File: config.mk
export PLATFORM = asap7
export DESIGN_NAME = alu_share_arbiter
export DESIGN_NICKNAME = d
export VERILOG_FILES = /design/src/rtl/alu_share_arbiter.sv
export SDC_FILE = /design/constraint.sdc
export NUM_CORES = 1
export LEC_CHECK = 0
export BUFFER_PORTS_ARGS = -buffer_cell BUFx2_ASAP7_75t_R
export CAP_MARGIN = 20
export CORE_ASPECT_RATIO = 0.7
export CORE_MARGIN = 3
export CORE_UTILIZATION = 48
export CORNER = BC
export DETAILED_ROUTE_END_ITERATION = 10
export PLACE_DENSITY = 0.83
export SYNTH_ARGS = -nofsm -noshare
export SYNTH_HDL_FRONTEND = slang
export SYNTH_SLANG_ARGS = --single-unit
export TNS_END_PERCENT = 30
File: constraint.sdc
# times in ps, capacitances in fF
create_clock -name clk -period 203 [get_ports clk]
set_input_delay 50.75 -clock clk [delete_from_list [all_inputs] [get_ports clk]]
set_output_delay 50.75 -clock clk [all_outputs]
set_load 1 [all_outputs]
File: src/rtl/alu_share_arbiter.sv
// Shares one combinational ALU between two valid/ready requesters.
// A round-robin pointer breaks ties; operands and result are registered around the ALU.
module alu_share_arbiter #(
  parameter int WIDTH = 32,
  parameter int OPW   = 3
) (
  input  logic             clk,
  input  logic             rst_n,
  input  logic             s0_req_valid,
  output logic             s0_req_ready,
  input  logic [WIDTH-1:0] s0_a,
  input  logic [WIDTH-1:0] s0_b,
  input  logic [OPW-1:0]   s0_op,
  output logic             s0_rsp_valid,
  input  logic             s0_rsp_ready,
  output logic [WIDTH-1:0] s0_rsp_y,
  input  logic             s1_req_valid,
  output logic             s1_req_ready,
  input  logic [WIDTH-1:0] s1_a,
  input  logic [WIDTH-1:0] s1_b,
  input  logic [OPW-1:0]   s1_op,
  output logic             s1_rsp_valid,
  input  logic             s1_rsp_ready,
  output logic [WIDTH-1:0] s1_rsp_y,
  output logic [WIDTH-1:0] alu_a,
  output logic [WIDTH-1:0] alu_b,
  output logic [OPW-1:0]   alu_op,
  input  logic [WIDTH-1:0] alu_y,
  output logic             busy
);

  typedef enum logic [1:0] {
    IDLE = 2'd0,
    EXEC = 2'd1,
    RESP = 2'd2
  } state_t;

  state_t           state_r;
  logic             gnt_r;
  logic             ptr_r;
  logic [WIDTH-1:0] alu_a_r;
  logic [WIDTH-1:0] alu_b_r;
  logic [OPW-1:0]   alu_op_r;
  logic [WIDTH-1:0] rsp_y_r;
  logic [1:0]       rsp_valid_r;
  logic             busy_r;

  logic             winner_s;
  logic             idle_s;
  logic             hs_s;
  logic             sel_rsp_ready_s;

  // Winner selection: a lone requester always wins, ptr breaks a tie.
  always_comb begin
    winner_s = ptr_r;
    if (s0_req_valid && s1_req_valid) begin
      winner_s = ptr_r;
    end else if (s0_req_valid) begin
      winner_s = 1'b0;
    end else if (s1_req_valid) begin
      winner_s = 1'b1;
    end else begin
      winner_s = ptr_r;
    end
  end

  assign idle_s          = (state_r == IDLE);
  assign s0_req_ready    = idle_s && s0_req_valid && (winner_s == 1'b0);
  assign s1_req_ready    = idle_s && s1_req_valid && (winner_s == 1'b1);
  assign hs_s            = s0_req_ready || s1_req_ready;
  assign sel_rsp_ready_s = gnt_r ? s1_rsp_ready : s0_rsp_ready;

  // Arbitration FSM; busy and rsp_valid are registered alongside the state.
  always_ff @(posedge clk or negedge rst_n) begin
    if (!rst_n) begin
      state_r     <= IDLE;
      gnt_r       <= 1'b0;
      ptr_r       <= 1'b0;
      alu_a_r     <= '0;
      alu_b_r     <= '0;
      alu_op_r    <= '0;
      rsp_y_r     <= '0;
      rsp_valid_r <= 2'b00;
      busy_r      <= 1'b0;
    end else begin
      case (state_r)
        IDLE: begin
          if (hs_s) begin
            gnt_r    <= winner_s;
            alu_a_r  <= winner_s ? s1_a  : s0_a;
            alu_b_r  <= winner_s ? s1_b  : s0_b;
            alu_op_r <= winner_s ? s1_op : s0_op;
            state_r  <= EXEC;
            busy_r   <= 1'b1;
          end else begin
            state_r  <= IDLE;
          end
        end
        EXEC: begin
          rsp_y_r     <= alu_y;
          rsp_valid_r <= gnt_r ? 2'b10 : 2'b01;
          state_r     <= RESP;
        end
        RESP: begin
          // Result and valid stay frozen until the granted port takes them.
          if (sel_rsp_ready_s) begin
            rsp_valid_r <= 2'b00;
            busy_r      <= 1'b0;
            ptr_r       <= ~gnt_r;
            state_r     <= IDLE;
          end else begin
            state_r     <= RESP;
          end
        end
        default: begin
          rsp_valid_r <= 2'b00;
          busy_r      <= 1'b0;
          state_r     <= IDLE;
        end
      endcase
    end
  end

  assign alu_a        = alu_a_r;
  assign alu_b        = alu_b_r;
  assign alu_op       = alu_op_r;
  assign s0_rsp_valid = rsp_valid_r[0];
  assign s1_rsp_valid = rsp_valid_r[1];
  assign s0_rsp_y     = rsp_y_r;
  assign s1_rsp_y     = rsp_y_r;
  assign busy         = busy_r;

endmodule

# Yosys cells after proc, flatten, opt, wreduce, memory -nomap -nowiden
# Index checks and enable logic that the tools add are counted.
# W data, S select, Z words.
# classes
bitwise,4
muxes,16
n_reduce_logical,11
n_eq_ne,4
# op_table
operator,count
$mux W32,2
$pmux W2 S3,2
$mux W1,7
$mux W2,3
$reduce_and A2 Y1,3
$logic_and A1 B1 Y1,5
$not A1 Y1,4
$mux W3,1
$pmux W1 S3,1
$reduce_and A3 Y1,1
$eq A2 B1 Y1 const B,1
$eq A2 B2 Y1 const B,1
$logic_not A2 Y1,1
$ne A2 B1 Y1 const B,1
$ne A2 B2 Y1 const B,1
$logic_or A1 B1 Y1,1
# totals
output_inout_bits,136
wordCells,44
input_bits,172
regBits,106

# Depth between registers and ports, before layout
# Gate-level depths: netlist of the first run.
# depth
word_depth,8
ltp_mapped,6
ltp_nobuf,4

# Worst setup path after synthesis of the first run
# Ideal clock, no wire load.
# synth_path
kind,reg-to-reg
from,register state_r[0]
to,"register alu_b_r[10], in the netlist alu_b[10]"
required_time_ps,188.2
setup_time_ps,14.8
path_stages_with_launch,7
slack_ps,14.4
arrival_time_ps,173.9
path_buffers,2
synth_period_minus_slack_ps,188.6
path_cell_list,DFFASRHQNx1 AND2x4 OAI21x1 INVx1 BUFx2 BUFx3 OA211x2
# synth_between
elab_chain_cells,5
word_cells_on_any_way,7
cone_classes,reduce/logical: 7
# synth_lines
item,line_no,text
"start, declared",38,state_t state_r;
"start signal, assigned",76,state_r <= IDLE;
"start signal, assigned",93,state_r <= EXEC;
"start signal, assigned",96,state_r <= IDLE;
$logic_not A2 Y1 *,"67, 86",
"$logic_and A1 B1 Y1, on equally long branches (2 in a row)","68, 69",
$logic_or A1 B1 Y1,70,assign hs_s = s0_req_ready || s1_req_ready;
$reduce_and A2 Y1 (no line) *,n/a,
"end signal, assigned",91,alu_b_r <= winner_s ? s1_b : s0_b;
"end, declared",42,logic [WIDTH-1:0] alu_b_r;
# Mark *: on every way between the ends. The rest lies on a longest branch, timed or not.
# A chain may end at the register's enable or synchronous reset.

# Final worst setup path of the first run
# layout_path
from,register state_r[1]
to,output port s0_req_ready
# layout_between
elab_chain_cells,3
# layout_lines
item,line_no,text
$logic_not A2 Y1,67,assign idle_s = (state_r == IDLE);
$logic_and A1 B1 Y1 (2 in a row),68,assign s0_req_ready = idle_s && s0_req_valid && (winner_s == 1'b0);
"end, declared",10,"output logic s0_req_ready,"
# No other way between the ends.

==> results.toml, run 1 <==
[hold_path]
min_path_type = "in -> async"

[detailed_routing]
wire_per_inst_um = 2.58
drc = 0
drt_iter0_markers = 251
antenna_left = 0
vias = 6896
wirelength_um = 2660
dr.pass1.iters = 4
viasPerCell = 6.68

[floorplanning]
start_util_pct = 50.1
die_w_um = 21.3
ioPinCount = 308
die_h_um = 16.7
core_area_um2 = 156
die_area_um2 = 355
rows = 38

[sta]
hold_violations = 0
tightest_slew_ps = 96.3
slew_headroom_pct = 69.9
period_needed_ps = 211
rsz0062_at_grt = "true"
slew_violations = 0
max_freq_mhz = 4740
worst_slack_ps = -7.87
setup_viol = 7
period_share_pct = 104
setup_tns_ps = -14.8
fin_skew_ps = 3.69

[final_layout]
utilization_pct = 68.2
layout-drive-gt1-share_pct = 44.6
area_growth_pct = 36.3
diodes = 0
final_area_um2 = 107
nFillCells = 872
nets = 1124

[synth]
ys_async_sr_fraction_pct = 100
yosys.cell_types.count = 20
netlist.area_leader.share_pct = 51.4
synth_seq_cells = 106
synthTopCellsByCount = "135 x OR3x1, 108 x INVx1, 106 x DFFASRHQNx1"
ys_seq_area_share_pct = 51.4
yosysTopAreaCell = "DFFASRHQNx1"
syn_area_um2 = 78.2
ys.warnings.count = 1
syn-instance-count = 580
synth_most_common_cell = "OR3x1"
synth_area_per_cell_um2 = 0.135
synth_area_leaders = "DFFASRHQNx1 51%, OR3x1 15%, OA211x2 11%, BUFx2 6.1%, INVx1 6.0%"
synthFlopType = "DFFASRHQNx1"

[clock_tree]
cts_buffer_depth = 2
cts_max_level = 3
cts_buffers = 9
clkLatencyLatePin_ps = 50
cts_root_buf = "BUFx4"
cts_tree = "done"
cts_sinks = 106
clk_pin_slew_ps = 24

[placement]
dp_hpwl_um = 2210
dpl_cell_area_um2 = 104
routabilityCongestion = 0.541
port_buffers = 307

[worst_setup_path]
reg2regPathDepth = 7
reg2reg_to = "alu_a[7]"
critical_path.startpoint = "state_r[1]"
crit_arrival_ps = 160
path_class = "reg -> out"
start_kind = "flip-flop"
path_cells = "AND2x4, OA211x2, BUFx3"
cp_data_required_time_ps = 152
regToRegSetupSlack_ps = -0.8
worstSetupEndpointType = "output port"
rr_startpoint = "state_r[1]"
crit_slowest_cell = "DFFASRHQNx1"
max_stage_delay_ps = 49
critPathMaxFanout = 3

[run]
cap_violations = 0

[power_and_ir_drop]
p_leak_uw = 0.0514
ir_drop_uv = 16400
p_per_area_mw_per_mm2 = 42500

[global_routing]
grt_max_degree = 57
grt_pass1_vias = 6343
grt.overflow.total = 0
track_usage_pct = 8.65
grt_pass1_wl_um = 3780

[status]
violations = "negative setup slack"
status = "complete, but fails checks"
## sequential cells by signal (all words and copies together) (netlist names)
signal	count
alu_a	32
alu_b	32
s0_rsp_y	32
alu_op	3
rsp_valid_r	2
state_r	2
busy	1
gnt_r	1
ptr_r	1
## stage by stage
step | hold slack [ps] | setup slack [ps] | power [uW] | instances
3_3_place_gp | 48.2 | 17.9 | 4100 | 1014
5_1_grt | 2.42 | -14.1 | 4720 | 1033
3_5_place_dp | 48.9 | 16.0 | 4130 | 1014
6_report | 5.01 | -7.87 | 4530 | 1033
2_1_floorplan | 33.8 | 14.4 | 3370 | 685
4_1_cts | 3.08 | -10.1 | 4560 | 1033
## cells in the final DEF, fill, tap and decap left out, types with 2 or more instances in the layout
cell type      n
BUFx2        306
OR3x1        135
INVx1        107
DFFASRHQNx1  106
TIEHIx1      106
OA211x2       71
AO21x1        36
NOR2x1        32
BUFx3         12
BUFx6f        11
BUFx4          9
NAND2x1        4
INVx2          2
MAJx2          2
OR2x2          2
INVx4          2
INVx5          2
## metal layers
| metal | GRT usage [%] | wire [um] | up-vias |
|---|---|---|---|
| M5 | 5.61 | 290 | 6 |
| M4 | 10.5 | 682 | 185 |
| M3 | 12.6 | 936 | 654 |
| M1 | - | - | 2518 |
| M6 | 0 | 0 | 2 |
| M7 | 0 | 0 | - |
| M2 | 15.3 | 753 | 3531 |
## worst max path at each step
stage	to	cells past startpoint	slack (ps)
finish	s0_req_ready	3	-8
global route	s0_req_ready	3	-14
CTS	s0_req_ready	3	-10
detailed placement	alu_a[31]	6	16
global placement	alu_a[20]	6	18
floorplan	alu_b[10]	6	14
## critical path, delay by kind of cell, from the launching register on
| kind | cells | cell delay [ps] |
|---|---|---|
| AO/OA/AOI/OAI | 1 | 27 |
| buffers and inverters | 1 | 14 |
| flip-flops | 1 | 49 |
| AND/OR/NAND/NOR | 1 | 19 |
## final cells by class
cell class	instances	area (um2)	share of cell area, %
Sequential cell	106	40.2	37.7
Multi-Input combinational cell	289	27.6	25.9
Timing Repair Buffer	331	25.3	23.7
Inverter	109	4.80	4.50
Tie cell	106	4.64	4.35
Tap cell	76	2.22	2.08
Clock buffer	10	1.09	1.03
Clock inverter	6	0.773	0.725
## where the power goes
part | switching (uW) | leakage [uW] | internal [uW] | total, uW
clock network | 280 | 0.00127 | 151 | 431
registers | 182 | 0.0127 | 1390 | 1570
logic | 1220 | 0.0373 | 1310 | 2530
total | 1680 | 0.0514 | 2850 | 4530
## repair_timing
action,CTS,global route
endpoints found under the hold margin,4,0
hold buffers,1,0
resized for setup,2,2
setup buffers,2,0
pin swaps,2,1
endpoints found under the setup margin,2,31
## kinds of logic after synthesis
logic type	after synthesis	synth area share, %
AOI/OAI and AO/OA	111	15.2
adders and majority gates	2	0.336
buffers and inverters	184	13.3
other	1	0.0559
DFF	106	51.4
and+or+nand+nor	176	19.8
Power figures use the tool's default switching activity.
==> run 2, diff against run 1 <==
--- a/config.mk
+++ b/config.mk
@@ -13,6 +13,7 @@
 export CORNER = BC
 export DETAILED_ROUTE_END_ITERATION = 10
 export PLACE_DENSITY = 0.83
+export SLEW_MARGIN = 20
 export SYNTH_ARGS = -nofsm -noshare
 export SYNTH_HDL_FRONTEND = slang
 export SYNTH_SLANG_ARGS = --single-unit
==> constraint.sdc (replaced) <==
# times in ps, capacitances in fF
create_clock -name clk -period 203 [get_ports clk]
set_input_delay 20.3 -clock clk [delete_from_list [all_inputs] [get_ports clk]]
set_output_delay 20.3 -clock clk [all_outputs]
set_load 1 [all_outputs]
==> results.toml, run 2 (same netlist as run 1, synthesis figures left out) <==
[floorplanning]
die_h_um = 16.7
ioPinCount = 308
start_util_pct = 50.1
rows = 38
die_area_um2 = 355
die_w_um = 21.3
core_area_um2 = 156

[final_layout]
layout_commonest_cell = "BUFx2"
final_area_um2 = 111
nets = 1184
area_growth_pct = 41.9
nFillCells = 771
layout-drive-gt1-share_pct = 47.8
layout_common_cells = "375 x BUFx2, 135 x OR3x1, 107 x INVx1"
diodes = 0

[clock_tree]
ctsResizeCount = 0
cts_max_level = 3
cts_sinks = 106
cts_buffer_depth = 2
cts_buffers = 9
cts_root_buf = "BUFx4"
cts_tree = "done"
clk_pin_slew_ps = 21
clkLatencyLatePin_ps = 49

[worst_setup_path]
worst-path-buf-inv = 1
worstSetupEndpointType = "flip-flop"
crit_slowest_cell = "DFFASRHQNx1"
crit_arrival_ps = 255
start_kind = "flip-flop"
path_class = "reg -> reg"
max_stage_delay_ps = 47
cp_data_required_time_ps = 250
critPathMaxFanout = 58
rr_startpoint = "state_r[0]"
regToRegSetupSlack_ps = -6
critical_path.startpoint = "state_r[0]"
cp_top_family = "simple AND/OR/NAND/NOR gates"
path_cells = "AND2x4, OAI21x1, BUFx6f, OR3x1, OA211x2"

[sta]
worst_hold_slack_ps = 4.84
setup_tns_ps = -44.6
setup_viol = 14
worst_slack_ps = -5.79
hold_violations = 0
tightest_slew_ps = 210
slew_headroom_pct = 34.2
fin_skew_ps = 2.96
period_needed_ps = 209
rsz0062_at_grt = "true"
slew_violations = 0
max_freq_mhz = 4790
period_share_pct = 103

[global_routing]
grt.overflow.total = 0
grt_pass1_vias = 6621
track_usage_pct = 9.02
grt_max_degree = 107
grt_pass1_wl_um = 3980

[detailed_routing]
vias = 7229
drc = 0
viasPerCell = 6.63
wire_per_inst_um = 2.55
drt_iter0_markers = 227
antenna_left = 0
dr.pass1.iters = 4
wirelength_um = 2790

[placement]
dpl_cell_area_um2 = 104
port_buffers = 307
routabilityCongestion = 0.550
dp_hpwl_um = 2170

[power_and_ir_drop]
p_per_area_mw_per_mm2 = 41200
p_leak_uw = 0.0544
ir_drop_uv = 15200

[status]
status = "complete, but fails checks"
violations = "negative setup slack"

[hold_path]
min_from = "alu_y[9]"
min_path_type = "in -> reg"

[run]
cap_violations = 0
==> run 2: final cells by class <==
| cell class | instances | area, um2 | share of cell area [%] |
|---|---|---|---|
| flip-flops and latches | 106 | 40.2 | 36.2 |
| repair buffers | 391 | 30.1 | 27.1 |
| multi-input cells | 289 | 27.6 | 24.9 |
| inverters | 109 | 4.80 | 4.32 |
| tie cells | 106 | 4.64 | 4.18 |
| well taps | 76 | 2.22 | 2.00 |
| clock buffers | 10 | 1.15 | 1.04 |
| clock inverters | 4 | 0.335 | 0.302 |
==> run 2: worst min-delay path, stage by stage <==
cell and delay, ps:
BUFx2 10, BUFx2 12, BUFx2 12, AO21x1 14
==> run 2: repair_timing <==
item	CTS	global route
setup buffers	0	1
setup endpoints to repair	0	21
hold buffers	68	0
endpoints found under the hold margin	139	0
==> run 2: path summary, 6_finish.rpt <==
path	end	cells past startpoint
worst max-delay path	alu_b[6]	5
worst min-delay path	s0_rsp_y[9]	4
worst max register to register	alu_b[6]	5
worst min register to register	busy	2
max in group asynchronous	s0_rsp_y[31]	4
min in group asynchronous	alu_a[11]	4
==> run 2: power breakdown <==
| part | total (uW) | leakage [uW] | internal (uW) | switching (uW) |
|---|---|---|---|---|
| combinational | 2590 | 0.0405 | 1340 | 1250 |
| clock | 407 | 0.00116 | 152 | 255 |
| sequential | 1580 | 0.0127 | 1390 | 184 |
==> run 2: metrics by stage <==
step                utilization (%)  instances  power, uW  setup WS, ps
finish                         71.0       1091       4570         -5.79
global route                   71.0       1091       4760         -5.34
CTS                            70.8       1089       4550          15.9
detailed placement             66.7       1007       4120          23.5
global placement               66.7       1007       4090          26.1
floorplan                         -        685       3370          14.4
==> run 2: metal layers <==
layer / up-vias / routed length [um] / global-route usage, %
M7: - / 0 / 0
M6: 4 / 0 / 0
M5: 4 / 286 / 5.72
M4: 154 / 682 / 10.4
M3: 703 / 1030 / 13.9
M2: 3728 / 788 / 15.7
M1: 2636 / - / -
==> run 3, diff against run 2 <==
--- a/config.mk
+++ b/config.mk
@@ -11,9 +11,10 @@
 export CORE_MARGIN = 3
 export CORE_UTILIZATION = 48
 export CORNER = BC
+export CTS_BUF_LIST = BUFx16f_ASAP7_75t_R
 export DETAILED_ROUTE_END_ITERATION = 10
 export PLACE_DENSITY = 0.83
-export SLEW_MARGIN = 20
+export SLEW_MARGIN = 0
 export SYNTH_ARGS = -nofsm -noshare
 export SYNTH_HDL_FRONTEND = slang
 export SYNTH_SLANG_ARGS = --single-unit
==> results.toml, run 3 (same netlist as run 1, synthesis figures left out) <==
[power_and_ir_drop]
ir_drop_uv = 17000
p_leak_uw = 0.0549
p_per_area_mw_per_mm2 = 44100

[floorplanning]
die_h_um = 16.7
core_area_um2 = 156
die_w_um = 21.3
ioPinCount = 308
die_area_um2 = 355
start_util_pct = 50.1
rows = 38

[detailed_routing]
viasPerCell = 6.64
wire_per_inst_um = 2.58
wirelength_um = 2720
antenna_left = 0
drc = 0
vias = 7016
drt_iter0_markers = 262
dr.pass1.iters = 4

[sta]
worst_hold_slack_ps = 4.10
max_freq_mhz = 4870
rsz0062_at_grt = "true"
setup_tns_ps = -17.8
period_needed_ps = 206
period_share_pct = 101
fin_skew_ps = 3.55
hold_violations = 0
tightest_slew_ps = 181
slew_headroom_pct = 43.5
worst_slack_ps = -2.51
slew_violations = 0
setup_viol = 10

[worst_setup_path]
path_class = "reg -> reg"
start_kind = "flip-flop"
critPathMaxFanout = 58
crit_arrival_ps = 239
worstSetupEndpointType = "flip-flop"
cp_data_required_time_ps = 236

[clock_tree]
cts_max_level = 3
cts_root_buf = "BUFx16f"
cts_sinks = 106
cts_buffer_depth = 2
cts_tree = "done"
clkLatencyLatePin_ps = 39
ctsResizeCount = 0
clk_pin_slew_ps = 12
cts_buffers = 9

[global_routing]
grtUsagem2_pct = 15.8
grt_pass1_wl_um = 3880
grt_busiest_layer = "M2"
grt_max_degree = 107
grt_use_m4_pct = 10.1
grt.overflow.total = 0
track_usage_pct = 8.81
grt_pass1_vias = 6443
grtUsagem3_pct = 13.0

[final_layout]
layout-drive-gt1-share_pct = 45.9
area_growth_pct = 40.9
nFillCells = 807
nets = 1149
utilization_pct = 70.6
multi_input_area_um2 = 27.6
layout_common_cells = "340 x BUFx2, 135 x OR3x1, 107 x INVx1"
final_area_um2 = 110
ff_latch_area_um2 = 40.2
layout_commonest_cell = "BUFx2"
diodes = 0

[hold_path]
min_path_type = "in -> reg"

[placement]
dp_hpwl_um = 2170
port_buffers = 307
routabilityCongestion = 0.550
dpl_cell_area_um2 = 104

[run]
cap_violations = 0

[status]
status = "complete, but fails checks"
violations = "negative setup slack"
## run 3: cell count changes in the layout (fill, tap and decap cells not counted)
cell,change
BUFx4,-9
BUFx2,-35
BUFx16f,+9
BUFx12,-1
INVx2,+1
## run 3: final cells by class
type                       count  area share (%)
clock inverter                 5           0.357
tap                           76            2.01
inverter                     109            4.35
tie                          106            4.21
multi-input combinational    289            25.0
clock buffer                   9            2.62
timing repair buffer         356            25.0
sequential                   106            36.5
## run 3: layer usage
metal,up-vias,wire length (um)
M6,4,3
M2,3564,795
M7,-,0
M1,2566,-
M5,6,296
M4,171,660
M3,705,963
## run 3: stage by stage
| step | total power (uW) | cells | setup WS [ps] |
|---|---|---|---|
| 2_1_floorplan | 3370 | 685 | 14.4 |
| 3_3_place_gp | 4090 | 1007 | 26.1 |
| 3_5_place_dp | 4120 | 1007 | 23.5 |
| 4_1_cts | 4850 | 1054 | 22.2 |
| 5_1_grt | 5060 | 1056 | -4.54 |
| 6_report | 4860 | 1056 | -2.51 |
## run 3: where the power goes
group          leakage (uW)  internal, uW  total, uW  switching (uW)
sequential           0.0127          1400       1590             181
combinational        0.0389          1330       2560            1230
clock               0.00321           415        719             303
total                0.0549          3150       4860            1720
## run 3: critical path: stages (launching register included)
cell	delay (ps)
DFFASRHQNx1	44
AND2x4	19
OAI21x1	22
BUFx6f	27
OR3x1	32
OA211x2	27
## run 3: path summary, 6_finish.rpt
check | slack, ps | startpoint | endpoint | cells past startpoint
max | -3 | state_r[0] | alu_b[5] | 5
max in group asynchronous | 133 | rst_n | s0_rsp_y[16] | 3
min reg2reg | 49 | busy | busy | 2
max reg2reg | -3 | state_r[0] | alu_b[5] | 5
min | 4 | s1_req_valid | gnt_r | 3
min in group asynchronous | 7 | rst_n | alu_a[11] | 3
## run 3: what timing repair did
action                     4_1_cts  5_1_grt
hold endpoints to repair        34        0
hold buffers                    33        0
setup endpoints to repair        0       19
setup buffers                    0        1
